==> src/rtl/norm_shift_feeder.sv <==
// Leading-zero counter feeding a left barrel shifter, with a 2-entry output FIFO.
// Optional macro NORM_SHIFT_FEEDER_STATS_EN adds accepted-word and zero-word counters.
module norm_shift_feeder #(
    parameter  int WIDTH = 8,
    localparam int SW    = $clog2(WIDTH)
) (
    input  logic             clk,
    input  logic             rst_n,
    input  logic             in_valid,
    output logic             in_ready,
    input  logic [WIDTH-1:0] in_data,
    output logic             out_valid,
    input  logic             out_ready,
    output logic [WIDTH-1:0] out_data,
    output logic [SW-1:0]    out_shft,
    output logic             out_zero
`ifdef NORM_SHIFT_FEEDER_STATS_EN
    ,
    output logic [31:0]      stat_words,
    output logic [31:0]      stat_zeros
`endif
);

    logic [WIDTH-1:0] mem_data_reg [2];
    logic [SW-1:0]    mem_shft_reg [2];
    logic             mem_zero_reg [2];
    logic [1:0]       count_reg, count_next;
    logic             rd_ptr_reg, rd_ptr_next;
    logic             wr_ptr_reg, wr_ptr_next;
    logic [WIDTH-1:0] out_data_reg;
    logic [SW-1:0]    out_shft_reg;
    logic             out_zero_reg;

    logic [SW-1:0]    lzc_shft;
    logic             lzc_zero;
    logic             push, pop, head_from_push;

    // Last set bit seen while scanning upward is the most significant one.
    always_comb begin
        lzc_shft = '0;
        lzc_zero = (in_data == '0);
        for (int i = 0; i < WIDTH; i++) begin
            if (in_data[i]) begin
                lzc_shft = SW'(WIDTH - 1 - i);
            end
        end
    end

    assign in_ready  = (count_reg != 2'd2);
    assign out_valid = (count_reg != 2'd0);
    assign push      = in_valid && in_ready;
    assign pop       = out_valid && out_ready;

    always_comb begin
        rd_ptr_next = rd_ptr_reg ^ pop;
        wr_ptr_next = wr_ptr_reg ^ push;
        count_next  = count_reg;
        unique case ({push, pop})
            2'b10:   count_next = count_reg + 2'd1;
            2'b01:   count_next = count_reg - 2'd1;
            default: count_next = count_reg;
        endcase
        // The next head is the incoming word when it lands in the slot the read pointer moves to.
        head_from_push = push && (wr_ptr_reg == rd_ptr_next);
    end

    always_ff @(posedge clk or negedge rst_n) begin
        if (!rst_n) begin
            count_reg    <= 2'd0;
            rd_ptr_reg   <= 1'b0;
            wr_ptr_reg   <= 1'b0;
            out_data_reg <= '0;
            out_shft_reg <= '0;
            out_zero_reg <= 1'b0;
            for (int i = 0; i < 2; i++) begin
                mem_data_reg[i] <= '0;
                mem_shft_reg[i] <= '0;
                mem_zero_reg[i] <= 1'b0;
            end
        end else begin
            count_reg  <= count_next;
            rd_ptr_reg <= rd_ptr_next;
            wr_ptr_reg <= wr_ptr_next;
            if (push) begin
                mem_data_reg[wr_ptr_reg] <= in_data;
                mem_shft_reg[wr_ptr_reg] <= lzc_shft;
                mem_zero_reg[wr_ptr_reg] <= lzc_zero;
            end
            // Output registers only move when a head exists afterwards, so they hold when empty.
            if (count_next != 2'd0) begin
                if (head_from_push) begin
                    out_data_reg <= in_data;
                    out_shft_reg <= lzc_shft;
                    out_zero_reg <= lzc_zero;
                end else begin
                    out_data_reg <= mem_data_reg[rd_ptr_next];
                    out_shft_reg <= mem_shft_reg[rd_ptr_next];
                    out_zero_reg <= mem_zero_reg[rd_ptr_next];
                end
            end
        end
    end

    assign out_data = out_data_reg;
    assign out_shft = out_shft_reg;
    assign out_zero = out_zero_reg;

`ifdef NORM_SHIFT_FEEDER_STATS_EN
    logic [31:0] stat_words_reg;
    logic [31:0] stat_zeros_reg;

    always_ff @(posedge clk or negedge rst_n) begin
        if (!rst_n) begin
            stat_words_reg <= 32'd0;
            stat_zeros_reg <= 32'd0;
        end else if (push) begin
            stat_words_reg <= stat_words_reg + 32'd1;
            if (lzc_zero) begin
                stat_zeros_reg <= stat_zeros_reg + 32'd1;
            end
        end
    end

    assign stat_words = stat_words_reg;
    assign stat_zeros = stat_zeros_reg;
`endif

endmodule

==> config.mk <==
export PLATFORM = ihp-sg13g2
export DESIGN_NAME = norm_shift_feeder
export DESIGN_NICKNAME = d
export VERILOG_FILES = /design/src/rtl/norm_shift_feeder.sv
export SDC_FILE = /design/constraint.sdc
export NUM_CORES = 1
export LEC_CHECK = 0
export BUFFER_PORTS_ARGS = -buffer_cell sg13g2_buf_2
export CAP_MARGIN = 20
export CORE_UTILIZATION = 30
export CTS_BUF_LIST = sg13g2_buf_8
export CTS_CLUSTER_SIZE = 6
export DETAILED_ROUTE_END_ITERATION = 10
export GPL_TIMING_DRIVEN = 0
export PLACE_DENSITY = 0.51
export SLEW_MARGIN = 10
export SYNTH_ARGS = -nofsm -noshare
export SYNTH_HDL_FRONTEND = slang
export SYNTH_SLANG_ARGS = --single-unit
==> constraint.sdc <==
create_clock -name clk -period 3.8 [get_ports clk]
set_input_delay 0.19 -clock clk [delete_from_list [all_inputs] [get_ports clk]]
set_output_delay 0.19 -clock clk [all_outputs]
set_load 0.02 [all_outputs]
; ---- After elaboration in Yosys (flattened, before gate mapping)
; Cells that the tools add are included.
[word_totals]
elab_cells = 62
latch_bits = 0
ff_bits = 40
n_memories = 0
mem_bits_ro = 0
ram_bits = 0
output_inout_bits = 14
inputBits = 12
[op_classes]
magnitude_cmp = 3
div = 0
n_bitwise = 4
reduce_logical = 7
multipliers = 0
add_sub_neg = 2
muxes = 30
shifts = 0
n_eq_ne = 4
[ops]
columns = operator, count
row1 = $mux W8, 5
row2 = $mux W3, 13
row3 = $bwmux W16, 1
row4 = $demux W8 S1, 1
row5 = $logic_not A8 Y1, 1
row6 = $bwmux W6, 1
row7 = $mux W1, 5
row8 = $ge A2 B2 Y1 const B, 2
row9 = $logic_and A1 B1 Y1, 4
row10 = $not A1 Y2, 2
row11 = $pmux W2 S2, 1
row12 = $reduce_bool A2 Y1, 2
row13 = $demux W3 S1, 1
row14 = $add A2 B1 Y2 const B, 1
row15 = $bwmux W2, 1
row16 = $eq A2 B1 Y1 const B, 1
row17 = $eq A2 B2 Y1 const B, 1
row18 = $lt A2 B1 Y1 const B, 1
row19 = $ne A2 B2 Y1 const B, 1
row20 = $sub A2 B1 Y2 const B, 1
row21 = $xor A1 B1 Y1, 2
row22 = $demux W1 S1, 1
row23 = $eq A1 B1 Y1, 1

; ---- Longest topological paths before layout
; Gate-level depths: netlist (run 1).
[logic_depth]
depth_word = 9
mapped_depth = 8
ltp_nobuf = 5

; ---- Worst setup path before layout (run 1)
; Ideal clock, no wire load.
[synth_timing]
path_kind = reg2reg
startpoint = register count_reg[0]
endpoint = register out_data_reg[2] (netlist: out_data[2])
path_stages_with_launch = 8
n_path_buf = 2
required_time_ps = 3678
path_slack_ps = 2580
arrival_time_ps = 1098
synth_period_minus_slack_ps = 1220
setup_time_ps = 122
path_cell_list = dfrbpq_1 -> buf_8 -> o21ai_1 -> xor2_1 -> buf_8 -> mux2_1 -> mux2_1 -> mux2_1
[synth_between]
elab_chain_len = 8
elab_cells_between_ends = 18
cone_classes = add/sub: 2 / eq/ne: 4 / mux: 5 / bitwise: 2 / reduce/logical: 5
[synth_rtl]
columns = element, line_no
row1 = "start, declared", 27  ; logic [1:0] count_reg, count_next;
row2 = "start signal, assigned", 81  ; count_reg <= count_next;
row3 = $reduce_bool A2 Y1, 50  ; assign out_valid = (count_reg != 2'd0);
row4 = $logic_and A1 B1 Y1, 52  ; assign pop = out_valid && out_ready;
row5 = $xor A1 B1 Y1, 55  ; rd_ptr_next = rd_ptr_reg ^ pop;
row6 = $not A1 Y2 (not written as such), 96  ; out_data_reg <= mem_data_reg[rd_ptr_next];
row7 = $mux W8 (not written as such) (3 in a row), 96
row8 = $mux W8, 91  ; if (head_from_push) begin
row9 = "end signal, assigned", 92  ; out_data_reg <= in_data;
row10 = "end signal, assigned", 96
row11 = "end, declared", 30  ; logic [WIDTH-1:0] out_data_reg;
; Parallel ways exist; a longest one is shown, timed or not. The select of a mux whose other input is x is not followed.
; A chain may end at the register's enable or synchronous reset.

; ---- Worst setup path in the final report (run 1)
[layout_timing]
startpoint = register count_reg[0]
endpoint = register out_data_reg[5] (netlist: out_data[5])
; Same word-level chain as after synthesis.

==> results by group, run 1 <==
Run status
  – Status: finished clean

Worst setup path
  – Slowest-stage cell, CP: xor2_1
  – Worst r2r path cells: 9
  – Critical path's most frequent cell: mux2_1
  – Crit-path cells: buf_8 -> buf_1 -> o21ai_1 -> xor2_1 -> buf_8 -> buf_1 -> mux2_1 -> mux2_1 -> mux2_1
  – CP Max Fanout: 8
  – Critical Path Max Stage Delay: slightly below 0.3 ns
  – CP startpoint kind: flop
  – Critical Path End Type: flop
  – Capturing point of the worst reg2reg path: out_data[5]
  – Worst EP required: 3.85 ns
  – Critical R2R Launch: count_reg[0]
  – Reg2reg setup slack: 2.05 ns
  – Kind of critical path: reg2reg
  – Cell depth of the worst setup path: 9
  – Arr. time, crit path: between 1.5 and 2 ns
  – WP buf/inv: 4
  – Top Family by Delay on Critical Path: buffers and inverters

Global routing
  – First-pass GRT wire length: 9.856 mm
  – Largest net degree at the start of global routing: 9
  – Number of global-route vias before repair: between 1500 and 2000
  – Congestion Overflow GR: 0
  – Global Route Usage Sum: under 10%
  – Initial antenna violation count: 0

Clocking
  – Hold Buf Count CTS: 0
  – Clock Sinks: 40
  – H-tree levels: 3
  – CTS Root Cell: buf_8
  – Worst-Skew Late Latency: 0.17 ns
  – Post-CTS Setup Bufs: 0
  – Clock buffer count from CTS: 9
  – CTS tree: built
  – Post-CTS Resized: 0
  – Clock Path Buffers: 2
  – Reg clk slew, reported paths: 0.03 ns

Synthesis
  – Syn. warnings: 1
  – Syn Inst Count: 170
  – Largest family of logic cells by synthesized area: multiplexers
  – Compound-Gate Fraction of Synth Area: 8.107%
  – Seq cells post-synth: 40
  – Sequential element share of the synthesized area: 54.38%
  – Simple-Gate Fraction of Synth Area: 9.517%
  – Xor/xnor share of the synthesized area: 1.208%
  – Mux share of post-synthesis cell area: between 20 and 25%
  – Syn Area/Cell: 21.20 sq um
  – Post-synth net total: about 180
  – Post-synthesis cell area: approximately 3600 sq um
  – Unique masters post-synth: 25

Run
  – Maximum Capacitance Violations: 0

Timing
  – Max transition margin: 88.52%
  – Slew @ Worst Pin: 0.2877 ns
  – Final cycle utilization of the critical path: ~46%
  – Post-route minimum period: 1.746 ns
  – Fmax: 572.7 MHz
  – Final setup viols: 0
  – Max-fanout violation count: 0
  – Setup TNS: 0 ns
  – RSZ-0062 raised after global routing: false
  – Final worst setup slack: 2.054 ns
  – Fin. Hold Viols: 0
  – Slew Limit Fails: 0
  – Final Skew: 0.002431 ns

Pwr
  – Clock share of power: 16.5%
  – Leakage: 487.1 nW
  – Sw Ratio: a little under a quarter
  – P_int: about 0.0013 W
  – Pwr Density: 415.2 nW/um^2
  – Logic pwr share: 31.7%
  – Max VDD drop: 2.987 mV
  – Flop pwr share: 51.8%
  – Switch Pwr: 0.0003928 W

Finish
  – # diodes: 0
  – Fin nets: 230
  – Final Core Density: 35.79%
  – Most frequent cells in the layout: mux2_1 (40), dfrbpq_1 (40), buf_2 (28), o21ai_1 (14), buf_1 (14)
  – Share of layout cells above drive strength 1: 21.76%
  – Register area: 1960 sq um
  – Fin cells: ~220
  – Design area: 4128 sq um
  – Max reg flops: 16
  – Multi-input gate area: 1464 sq um
  – Area growth, synth to finish: 14.55%
  – Fillers: between 700 and 800

Hold path
  – Min-delay src: out_ready
  – Min-delay worst type: in2reg
  – Hold endpoint: count_reg[1]
  – Hold path cells: 2

Floorplan
  – Boundary Pins: 26
  – Rows: 28
  – Number of well taps: 0
  – Die H: 144.6 um
  – Die area: 20910 sq um
  – Starting Density: 31.25%
  – Placeable Area: 11530 sq um
  – Die X-Extent: between 100 and 150 um

Drt
  – DRC viols: 0
  – DRT Metal2 WL: 3.366 mm
  – DR WL Metal4: about 34 um
  – Routed vias/inst: 6.296
  – Via count: roughly 1400
  – WL/cell: 28.71 um
  – Metal3 WL: ~2.8 mm
  – Detail Route Antenna Nets: 0
  – First-pass detailed-route iteration total: 4
  – Initial DRC Count: 46
  – Routed WL: 6.202 mm

Placement
  – Placed Cells: 207
  – IO buf count: 24
  – Post-DP HPWL: 4.741 mm
  – Final GP Congestion: 0.4486
  – Area post-placement: 3915 sq um
  – Dpl ws: 2.070 ns
==> how the worst max path moves through the flow <==
stage                  from     endpoint  slack, ns
6_report       count_reg[0]  out_data[5]       2.05
3_3_place_gp   count_reg[0]  out_data[5]       2.41
2_1_floorplan  count_reg[0]  out_data[2]       2.58
5_1_grt        count_reg[0]  out_data[5]       1.89
4_1_cts        count_reg[0]  out_data[5]       2.05
3_5_place_dp   count_reg[0]  out_data[5]       2.07
==> synthesized netlist by cell type <==
master	instances	area, sq um
or2_1	2	18.14
nand2_1	12	87.09
nand3_1	4	36.29
a221oi_1	6	87.09
nor3_1	2	18.14
mux2_1	40	725.8
a21oi_2	1	14.52
nand2b_1	2	18.14
buf_8	4	94.35
nor2b_1	2	18.14
inv_1	5	27.22
o21ai_1	14	127.0
buf_4	1	14.52
nor2b_2	1	12.70
and2_1	5	45.36
a21oi_1	7	63.50
xor2_1	1	14.52
nand4_1	1	10.89
buf_1	1	7.258
xnor2_1	2	29.03
mux2_2	3	59.88
buf_2	4	36.29
nand3b_1	1	12.70
dfrbpq_1	40	1960
nor2_1	9	65.32
==> through the flow <==
step,hold slack (ns),total power (W)
after floorplan,0.2623,0.001296
after global placement,0.2753,0.001427
after detailed placement,0.2756,0.001445
after CTS,0.2098,0.001730
after global routing,0.2131,0.001809
final,0.2127,0.001714
==> logic make-up (layout without fill, tap and decap cells) <==
kind of cell | after synthesis | in the layout
xor+xnor | 3 | 3
mux | 43 | 43
buf+inv | 15 | 61
compound gates | 28 | 28
simple gates | 41 | 41
flops | 40 | 40
==> power by group through the flow <==
stage                     Sequential [W]  Clock (W)  Combinational, W
final                           0.000887   0.000282          0.000544
after global routing            0.000905   0.000304          0.000600
after CTS                       0.000890   0.000287          0.000553
after detailed placement        0.000892          0          0.000553
after global placement          0.000891          0          0.000536
after floorplan                 0.000912          0          0.000384
==> layer usage <==
layer | vias up | share of wire, % | track usage (%)
Metal2 | 627 | 54 | 10.93
Metal5 | - | 0 | 0
Metal4 | 0 | 0.55 | 0
Metal3 | 8 | 45 | 6.839
Metal1 | 725 | - | -
==> final cells by class <==
class	count	share of cell area [%]
timing repair buffer	37	7.560
inverter	5	0.6593
clock buffer	9	5.143
sequential	40	47.47
buffer	10	3.692
multi-input combinational	115	35.47
(Power assumes the default switching activity.)
==> run 2, diff against run 1 <==
--- a/config.mk
+++ b/config.mk
@@ -12,7 +12,7 @@
 export CTS_CLUSTER_SIZE = 6
 export DETAILED_ROUTE_END_ITERATION = 10
 export GPL_TIMING_DRIVEN = 0
-export PLACE_DENSITY = 0.51
+export PLACE_DENSITY = 0.53
 export SLEW_MARGIN = 10
 export SYNTH_ARGS = -nofsm -noshare
 export SYNTH_HDL_FRONTEND = slang
==> constraint.sdc (replaced) <==
create_clock -name clk -period 1.57 [get_ports clk]
set_input_delay 0.0785 -clock clk [delete_from_list [all_inputs] [get_ports clk]]
set_output_delay 0.0785 -clock clk [all_outputs]
set_load 0.02 [all_outputs]
==> run 2 against run 1 <==
Total power is 140% higher; global-route usage hardly changed; combinational power is 140% higher; cell area is 0.79% higher; cell count is 1.4% higher; routed wire length is 1.0% higher; fmax is 18% higher; first-iteration DRC count is 52% higher; clock skew hardly changed; highest routed layer unchanged.
==> results by group, run 2 (same netlist as run 1, synthesis figures left out) <==
Pwr
  – Sw Ratio: 22.74% (was 22.92%)
  – Clock share of power: 16.4% (was 16.5%)
  – Total power: 0.004164 W (was 0.001714 W)
  – Logic pwr share: 32.0% (was 31.7%)
  – Max VDD drop: 7.360 mV (was 2.987 mV)
  – P_int: 0.003216 W (was 0.001321 W)
  – Pwr Density: 1001 nW/um^2 (was 415.2 nW/um^2)
  – Flop pwr share: 51.5% (was 51.8%)
  – Switch Pwr: 0.0009470 W (was 0.0003928 W)
  – Leakage: 486.6 nW (was 487.1 nW)

Finish
  – # diodes: 0 (unchanged)
  – Max reg flops: 16 (unchanged)
  – Fin nets: 233 (was 230)
  – Most frequent cells in the layout: mux2_1 (40), dfrbpq_1 (40), buf_2 (30), o21ai_1 (14), buf_1 (14) (was mux2_1 (40), dfrbpq_1 (40), buf_2 (28), o21ai_1 (14), buf_1 (14))
  – Multi-input gate area: 1464 sq um (unchanged)
  – Register area: 1960 sq um (unchanged)
  – Design area: 4160 sq um (was 4128 sq um)
  – Final Core Density: 36.08% (was 35.79%)
  – Share of layout cells above drive strength 1: 22.83% (was 21.76%)
  – Fillers: 734 (was 742)
  – Area growth, synth to finish: 15.46% (was 14.55%)

Placement
  – Dpl ws: -0.1676 ns (was 2.070 ns)
  – Post-DP HPWL: 4.710 mm (was 4.741 mm)
  – IO buf count: 24 (unchanged)
  – Final GP Congestion: 0.4578 (was 0.4486)
  – Area post-placement: 3915 sq um (unchanged)

Worst setup path
  – Critical path's most frequent cell: mux2_1 (unchanged)
  – CP startpoint kind: flop (unchanged)
  – CP Max Fanout: 8 (unchanged)
  – Crit-path cells: buf_8 -> buf_1 -> o21ai_1 -> xor2_1 -> buf_8 -> buf_4 -> mux2_1 -> mux2_1 -> mux2_1 (was buf_8 -> buf_1 -> o21ai_1 -> xor2_1 -> buf_8 -> buf_1 -> mux2_1 -> mux2_1 -> mux2_1)
  – Critical Path End Type: flop (unchanged)
  – Kind of critical path: reg2reg (unchanged)
  – Slowest-stage cell, CP: xor2_1 (unchanged)
  – Critical Path Max Stage Delay: 0.19 ns (was 0.29 ns)
  – Arr. time, crit path: 1.53 ns (was 1.80 ns)
  – Worst EP required: 1.62 ns (was 3.85 ns)

Global routing
  – Congestion Overflow GR: 0 (unchanged)
  – Number of global-route vias before repair: 1475 (was 1502)
  – Global Route Usage Sum: 4.361% (was 4.319%)
  – First-pass GRT wire length: 9.979 mm (was 9.856 mm)
  – Initial antenna violation count: 0 (unchanged)
  – Largest net degree at the start of global routing: 9 (unchanged)

Floorplan
  – Die H: 144.6 um (unchanged)
  – Number of well taps: 0 (unchanged)
  – Rows: 28 (unchanged)
  – Placeable Area: 11530 sq um (unchanged)
  – Starting Density: 31.25% (unchanged)
  – Boundary Pins: 26 (unchanged)
  – Die area: 20910 sq um (unchanged)
  – Die X-Extent: 144.6 um (unchanged)

Timing
  – Final worst setup slack: 0.09494 ns (was 2.054 ns)
  – Post-route minimum period: 1.475 ns (was 1.746 ns)
  – Max-fanout violation count: 0 (unchanged)
  – Fin. Hold Viols: 0 (unchanged)
  – Final Skew: 0.002353 ns (was 0.002431 ns)
  – Slew Limit Fails: 0 (unchanged)
  – RSZ-0062 raised after global routing: false (unchanged)
  – Final setup viols: 0 (unchanged)
  – Hold_ws: 0.09945 ns (was 0.2127 ns)
  – Slew @ Worst Pin: 0.2620 ns (was 0.2877 ns)
  – Final cycle utilization of the critical path: 93.95% (was 45.95%)
  – Max transition margin: 89.55% (was 88.52%)
  – Fmax: 677.9 MHz (was 572.7 MHz)

Clocking
  – Clock Sinks: 40 (unchanged)
  – CTS Root Cell: buf_8 (unchanged)
  – Clock buffer count from CTS: 9 (unchanged)
  – CTS tree: built (unchanged)
  – Clock Path Buffers: 2 (unchanged)
  – Hold Buf Count CTS: 0 (unchanged)
  – Reg clk slew, reported paths: 0.03 ns (about the same)
  – Worst-Skew Late Latency: 0.17 ns (about the same)
  – H-tree levels: 3 (unchanged)

Drt
  – DRC viols: 0 (unchanged)
  – Detail Route Antenna Nets: 0 (unchanged)
  – First-pass detailed-route iteration total: 4 (unchanged)
  – WL/cell: 28.60 um (was 28.71 um)
  – Routed WL: 6.264 mm (was 6.202 mm)
  – Via count: 1340 (was 1360)
  – Routed vias/inst: 6.119 (was 6.296)
  – Initial DRC Count: 70 (was 46)

Hold path
  – Min-delay worst type: in2reg (unchanged)

Run status
  – Status: finished clean (unchanged)

Run
  – Maximum Capacitance Violations: 0 (unchanged)
==> run 2: what timing repair did <==
action | in CTS | in global routing
gates resized for setup | 2 | 2
gates cloned | 0 | 0
setup endpoints to repair | 10 | 9
pin swaps | 1 | 1
hold endpoints to repair | 0 | 0
setup buffers | 1 | 2
==> run 2: final cells by class <==
class	count	share of cell area [%]
multi-input cells	115	35.19
plain buffers	10	3.663
flip-flops and latches	40	47.10
inverters	5	0.6542
repair buffers	40	8.286
clock buffers	9	5.102
==> run 2: power groups by stage <==
stage               registers (W)  clock network [W]  logic (W)
floorplan                 0.00221                  0   0.000929
global placement          0.00216                  0    0.00129
detailed placement        0.00216                  0    0.00133
CTS                       0.00215           0.000703    0.00134
global route              0.00219           0.000744    0.00146
finish                    0.00215           0.000684    0.00133
==> run 2: critical path, delay by kind of cell (launching register included) <==
| family | cells | cell delay [ns] |
|---|---|---|
| buffers and inverters | 4 | 0.43 |
| multiplexers | 3 | 0.41 |
| XOR/XNOR | 1 | 0.19 |
| flip-flops | 1 | 0.18 |
| AO/OA/AOI/OAI | 1 | 0.14 |
==> run 2: per-layer routing <==
layer / global-route usage, % / up-vias / routed length, um / part of all wire (%)
Metal5: 0 / - / 0 / 0
Metal4: 0 / 0 / 89 / 1.4
Metal3: 6.773 / 14 / 2731 / 44
Metal2: 11.22 / 596 / 3443 / 55
Metal1: - / 730 / - / -
==> run 2: final timing paths <==
check                            startpoint          endpoint  slack [ns]  depth (start not counted)
max                            count_reg[0]       out_data[5]        0.09                          9
min                               out_ready      count_reg[1]         0.1                          2
max reg2reg                    count_reg[0]       out_data[5]        0.09                          9
min reg2reg                mem_data_reg[13]  mem_data_reg[13]        0.28                          2
max in group asynchronous             rst_n       out_data[7]        0.94                          3
min in group asynchronous             rst_n          out_zero        0.32                          2
==> run 2: stage by stage <==
stage,instances,setup TNS (ns)
2_1_floorplan,170,0
3_3_place_gp,194,0
3_5_place_dp,207,-1.041
4_1_cts,217,0
5_1_grt,219,0
6_report,219,0
==> run 3, diff against run 2 <==
--- a/config.mk
+++ b/config.mk
@@ -7,12 +7,12 @@
 export LEC_CHECK = 0
 export BUFFER_PORTS_ARGS = -buffer_cell sg13g2_buf_2
 export CAP_MARGIN = 20
-export CORE_UTILIZATION = 30
+export CORE_UTILIZATION = 53
 export CTS_BUF_LIST = sg13g2_buf_8
 export CTS_CLUSTER_SIZE = 6
 export DETAILED_ROUTE_END_ITERATION = 10
 export GPL_TIMING_DRIVEN = 0
-export PLACE_DENSITY = 0.53
+export PLACE_DENSITY = 0.83
 export SLEW_MARGIN = 10
 export SYNTH_ARGS = -nofsm -noshare
 export SYNTH_HDL_FRONTEND = slang
==> run 3 against run 2 <==
Via count rose by 7.7%; largest power group unchanged; clock power shrank 2%; first-iteration DRC count rose by 24%; non-clock buffer count is 2 higher; cell count is 0.91% higher; clock skew is essentially flat; register-to-register slack barely moved; routed wire length grew 1.5%.
==> results by group, run 3 (same netlist as run 1, synthesis figures left out) <==
Timing
  – Fmax: 678.4 MHz (was 677.9 MHz)
  – Fin. Hold Viols: 0 (unchanged)
  – Slew Limit Fails: 0 (unchanged)
  – Final Skew: 0.002242 ns (was 0.002353 ns)
  – Post-route minimum period: 1.474 ns (was 1.475 ns)
  – Max transition margin: 89.95% (was 89.55%)
  – Final setup viols: 0 (unchanged)
  – Final cycle utilization of the critical path: 93.89% (was 93.95%)
  – Slew @ Worst Pin: 0.2520 ns (was 0.2620 ns)
  – Setup TNS: 0 ns (unchanged)
  – Max-fanout violation count: 0 (unchanged)

Worst setup path
  – Crit-path cells: buf_8 -> buf_2 -> nand2b_1 -> nand2_1 -> or2_1 -> buf_2 -> buf_2 -> buf_1 -> mux2_1 (was buf_8 -> buf_1 -> o21ai_1 -> xor2_1 -> buf_8 -> buf_4 -> mux2_1 -> mux2_1 -> mux2_1)
  – Critical path's most frequent cell: buf_2 (was mux2_1)
  – CP Max Fanout: 8 (unchanged)
  – Top Family by Delay on Critical Path: buffers and inverters (unchanged)
  – Slowest-stage cell, CP: mux2_1 (was xor2_1)
  – Critical Path Max Stage Delay: 0.21 ns (was 0.19 ns)
  – Kind of critical path: reg2reg (unchanged)
  – Worst EP required: 1.62 ns (about the same)
  – WP buf/inv: 5 (was 4)
  – CP startpoint kind: flop (unchanged)
  – Critical Path End Type: flop (unchanged)
  – Arr. time, crit path: 1.52 ns (was 1.53 ns)

Finish
  – Share of layout cells above drive strength 1: 23.08% (was 22.83%)
  – Area growth, synth to finish: 15.91% (was 15.46%)
  – Most frequent cells in the layout: mux2_1 (40), dfrbpq_1 (40), buf_2 (31), buf_1 (15), o21ai_1 (14) (was mux2_1 (40), dfrbpq_1 (40), buf_2 (30), o21ai_1 (14), buf_1 (14))
  – Fin cells: 221 (was 219)
  – Fin nets: 235 (was 233)
  – Fillers: 314 (was 734)
  – # diodes: 0 (unchanged)
  – Max reg flops: 16 (unchanged)

Floorplan
  – Starting Density: 55.30% (was 31.25%)
  – Rows: 21 (was 28)
  – Number of well taps: 0 (unchanged)
  – Die X-Extent: 117.5 um (was 144.6 um)
  – Boundary Pins: 26 (unchanged)
  – Placeable Area: 6516 sq um (was 11530 sq um)
  – Die H: 117.5 um (was 144.6 um)
  – Die area: 13800 sq um (was 20910 sq um)

Drt
  – DRC viols: 0 (unchanged)
  – Routed vias/inst: 6.529 (was 6.119)
  – Via count: 1443 (was 1340)
  – Routed WL: 6.357 mm (was 6.264 mm)
  – Detail Route Antenna Nets: 0 (unchanged)
  – Initial DRC Count: 87 (was 70)
  – WL/cell: 28.76 um (was 28.60 um)
  – First-pass detailed-route iteration total: 4 (unchanged)

Global routing
  – Metal2 Use GR: 17.43% (was 11.22%)
  – Largest net degree at the start of global routing: 9 (unchanged)
  – Number of global-route vias before repair: 1540 (was 1475)
  – GRT Metal3 Usage: 10.63% (was 6.773%)
  – Global Route Usage Sum: 6.845% (was 4.361%)
  – Congestion Overflow GR: 0 (unchanged)
  – Initial antenna violation count: 0 (unchanged)
  – GR Util Metal4: 0.2067% (was 0%)
  – Gr busiest metal: Metal2 (unchanged)
  – First-pass GRT wire length: 10.20 mm (was 9.979 mm)

Clocking
  – CTS tree: built (unchanged)
  – Reg clk slew, reported paths: 0.03 ns (about the same)
  – Worst-Skew Late Latency: 0.17 ns (about the same)
  – CTS Root Cell: buf_8 (unchanged)
  – Hold Buf Count CTS: 0 (unchanged)
  – Clock buffer count from CTS: 9 (unchanged)
  – Clock Sinks: 40 (unchanged)
  – Clock Path Buffers: 2 (unchanged)
  – H-tree levels: 3 (unchanged)

Placement
  – Placed Cells: 208 (was 207)
  – Final GP Congestion: 0.4708 (was 0.4578)
  – IO buf count: 24 (unchanged)
  – Post-DP HPWL: 4.843 mm (was 4.710 mm)

Run status
  – Status: finished clean (unchanged)

Pwr
  – Leakage: 177.5 nW (was 486.6 nW)
  – Pwr Density: 1005 nW/um^2 (was 1001 nW/um^2)
  – Max VDD drop: 4.534 mV (was 7.360 mV)
  – Total power: 0.004198 W (was 0.004164 W)

Hold path
  – Min-delay worst type: in2async (was in2reg)

Run
  – Maximum Capacitance Violations: 0 (unchanged)
-- run 3: repair_timing --
item,4_1_cts,5_1_grt
pin swaps,1,2
setup buffers,1,3
resized for setup,2,3
endpoints found under the setup margin,8,11
-- run 3: where the power goes --
| group | switching, W | internal [W] |
|---|---|---|
| Clock | 0.000252 | 0.000420 |
| Combinational | 0.000564 | 0.000800 |
| Sequential | 0.000163 | 0.00200 |
-- run 3: worst register-to-register path: stages (launching register included) --
cell      delay, ns
dfrbpq_1       0.18
buf_8          0.08
buf_2          0.10
nand2b_1       0.15
nand2_1        0.09
or2_1          0.08
buf_2          0.15
buf_2          0.13
buf_1          0.19
mux2_1         0.21
-- run 3: cell type report --
type                    count  area [sq um]  area share [%]
clock buffers               9         212.3           5.083
repair buffers             42         361.1           8.645
inverters                   5         27.22          0.6516
flip-flops and latches     40          1960           46.92
plain buffers              10         152.4           3.649
multi-input cells         115          1464           35.06
-- run 3: worst paths after layout --
check                           startpoint         endpoint  depth (start not counted)  slack, ns
min reg2reg                mem_zero_reg[1]  mem_zero_reg[1]                          2       0.29
min                                  rst_n      out_data[4]                          1       0.08
max in group asynchronous            rst_n  mem_data_reg[4]                          3       0.94
max reg2reg                   count_reg[0]  mem_shft_reg[3]                          9        0.1
max                           count_reg[0]  mem_shft_reg[3]                          9        0.1
min in group clk                 out_ready     count_reg[1]                          2       0.12
-- run 3: through the flow --
step / worst slack [ns] / cell area (sq um) / hold slack [ns] / utilization [%]
6_report: 0.09595 / 4177 / 0.08390 / 64.10
5_1_grt: -0.007202 / 4177 / 0.07478 / 64.10
3_3_place_gp: 0.2308 / 3821 / 0.2730 / 58.65
2_1_floorplan: 0.3496 / 3603 / 0.1599 / -
3_5_place_dp: -0.1597 / 3923 / 0.2556 / 60.21
4_1_cts: 0.04428 / 4146 / 0.07758 / 63.63
-- run 3: per-layer routing --
| layer | up-vias | wire length [um] | share of wire [%] |
|---|---|---|---|
| Metal1 | 740 | - | - |
| Metal5 | - | 0 | 0 |
| Metal2 | 665 | 3359 | 53 |
| Metal4 | 0 | 266 | 4.2 |
| Metal3 | 38 | 2731 | 43 |
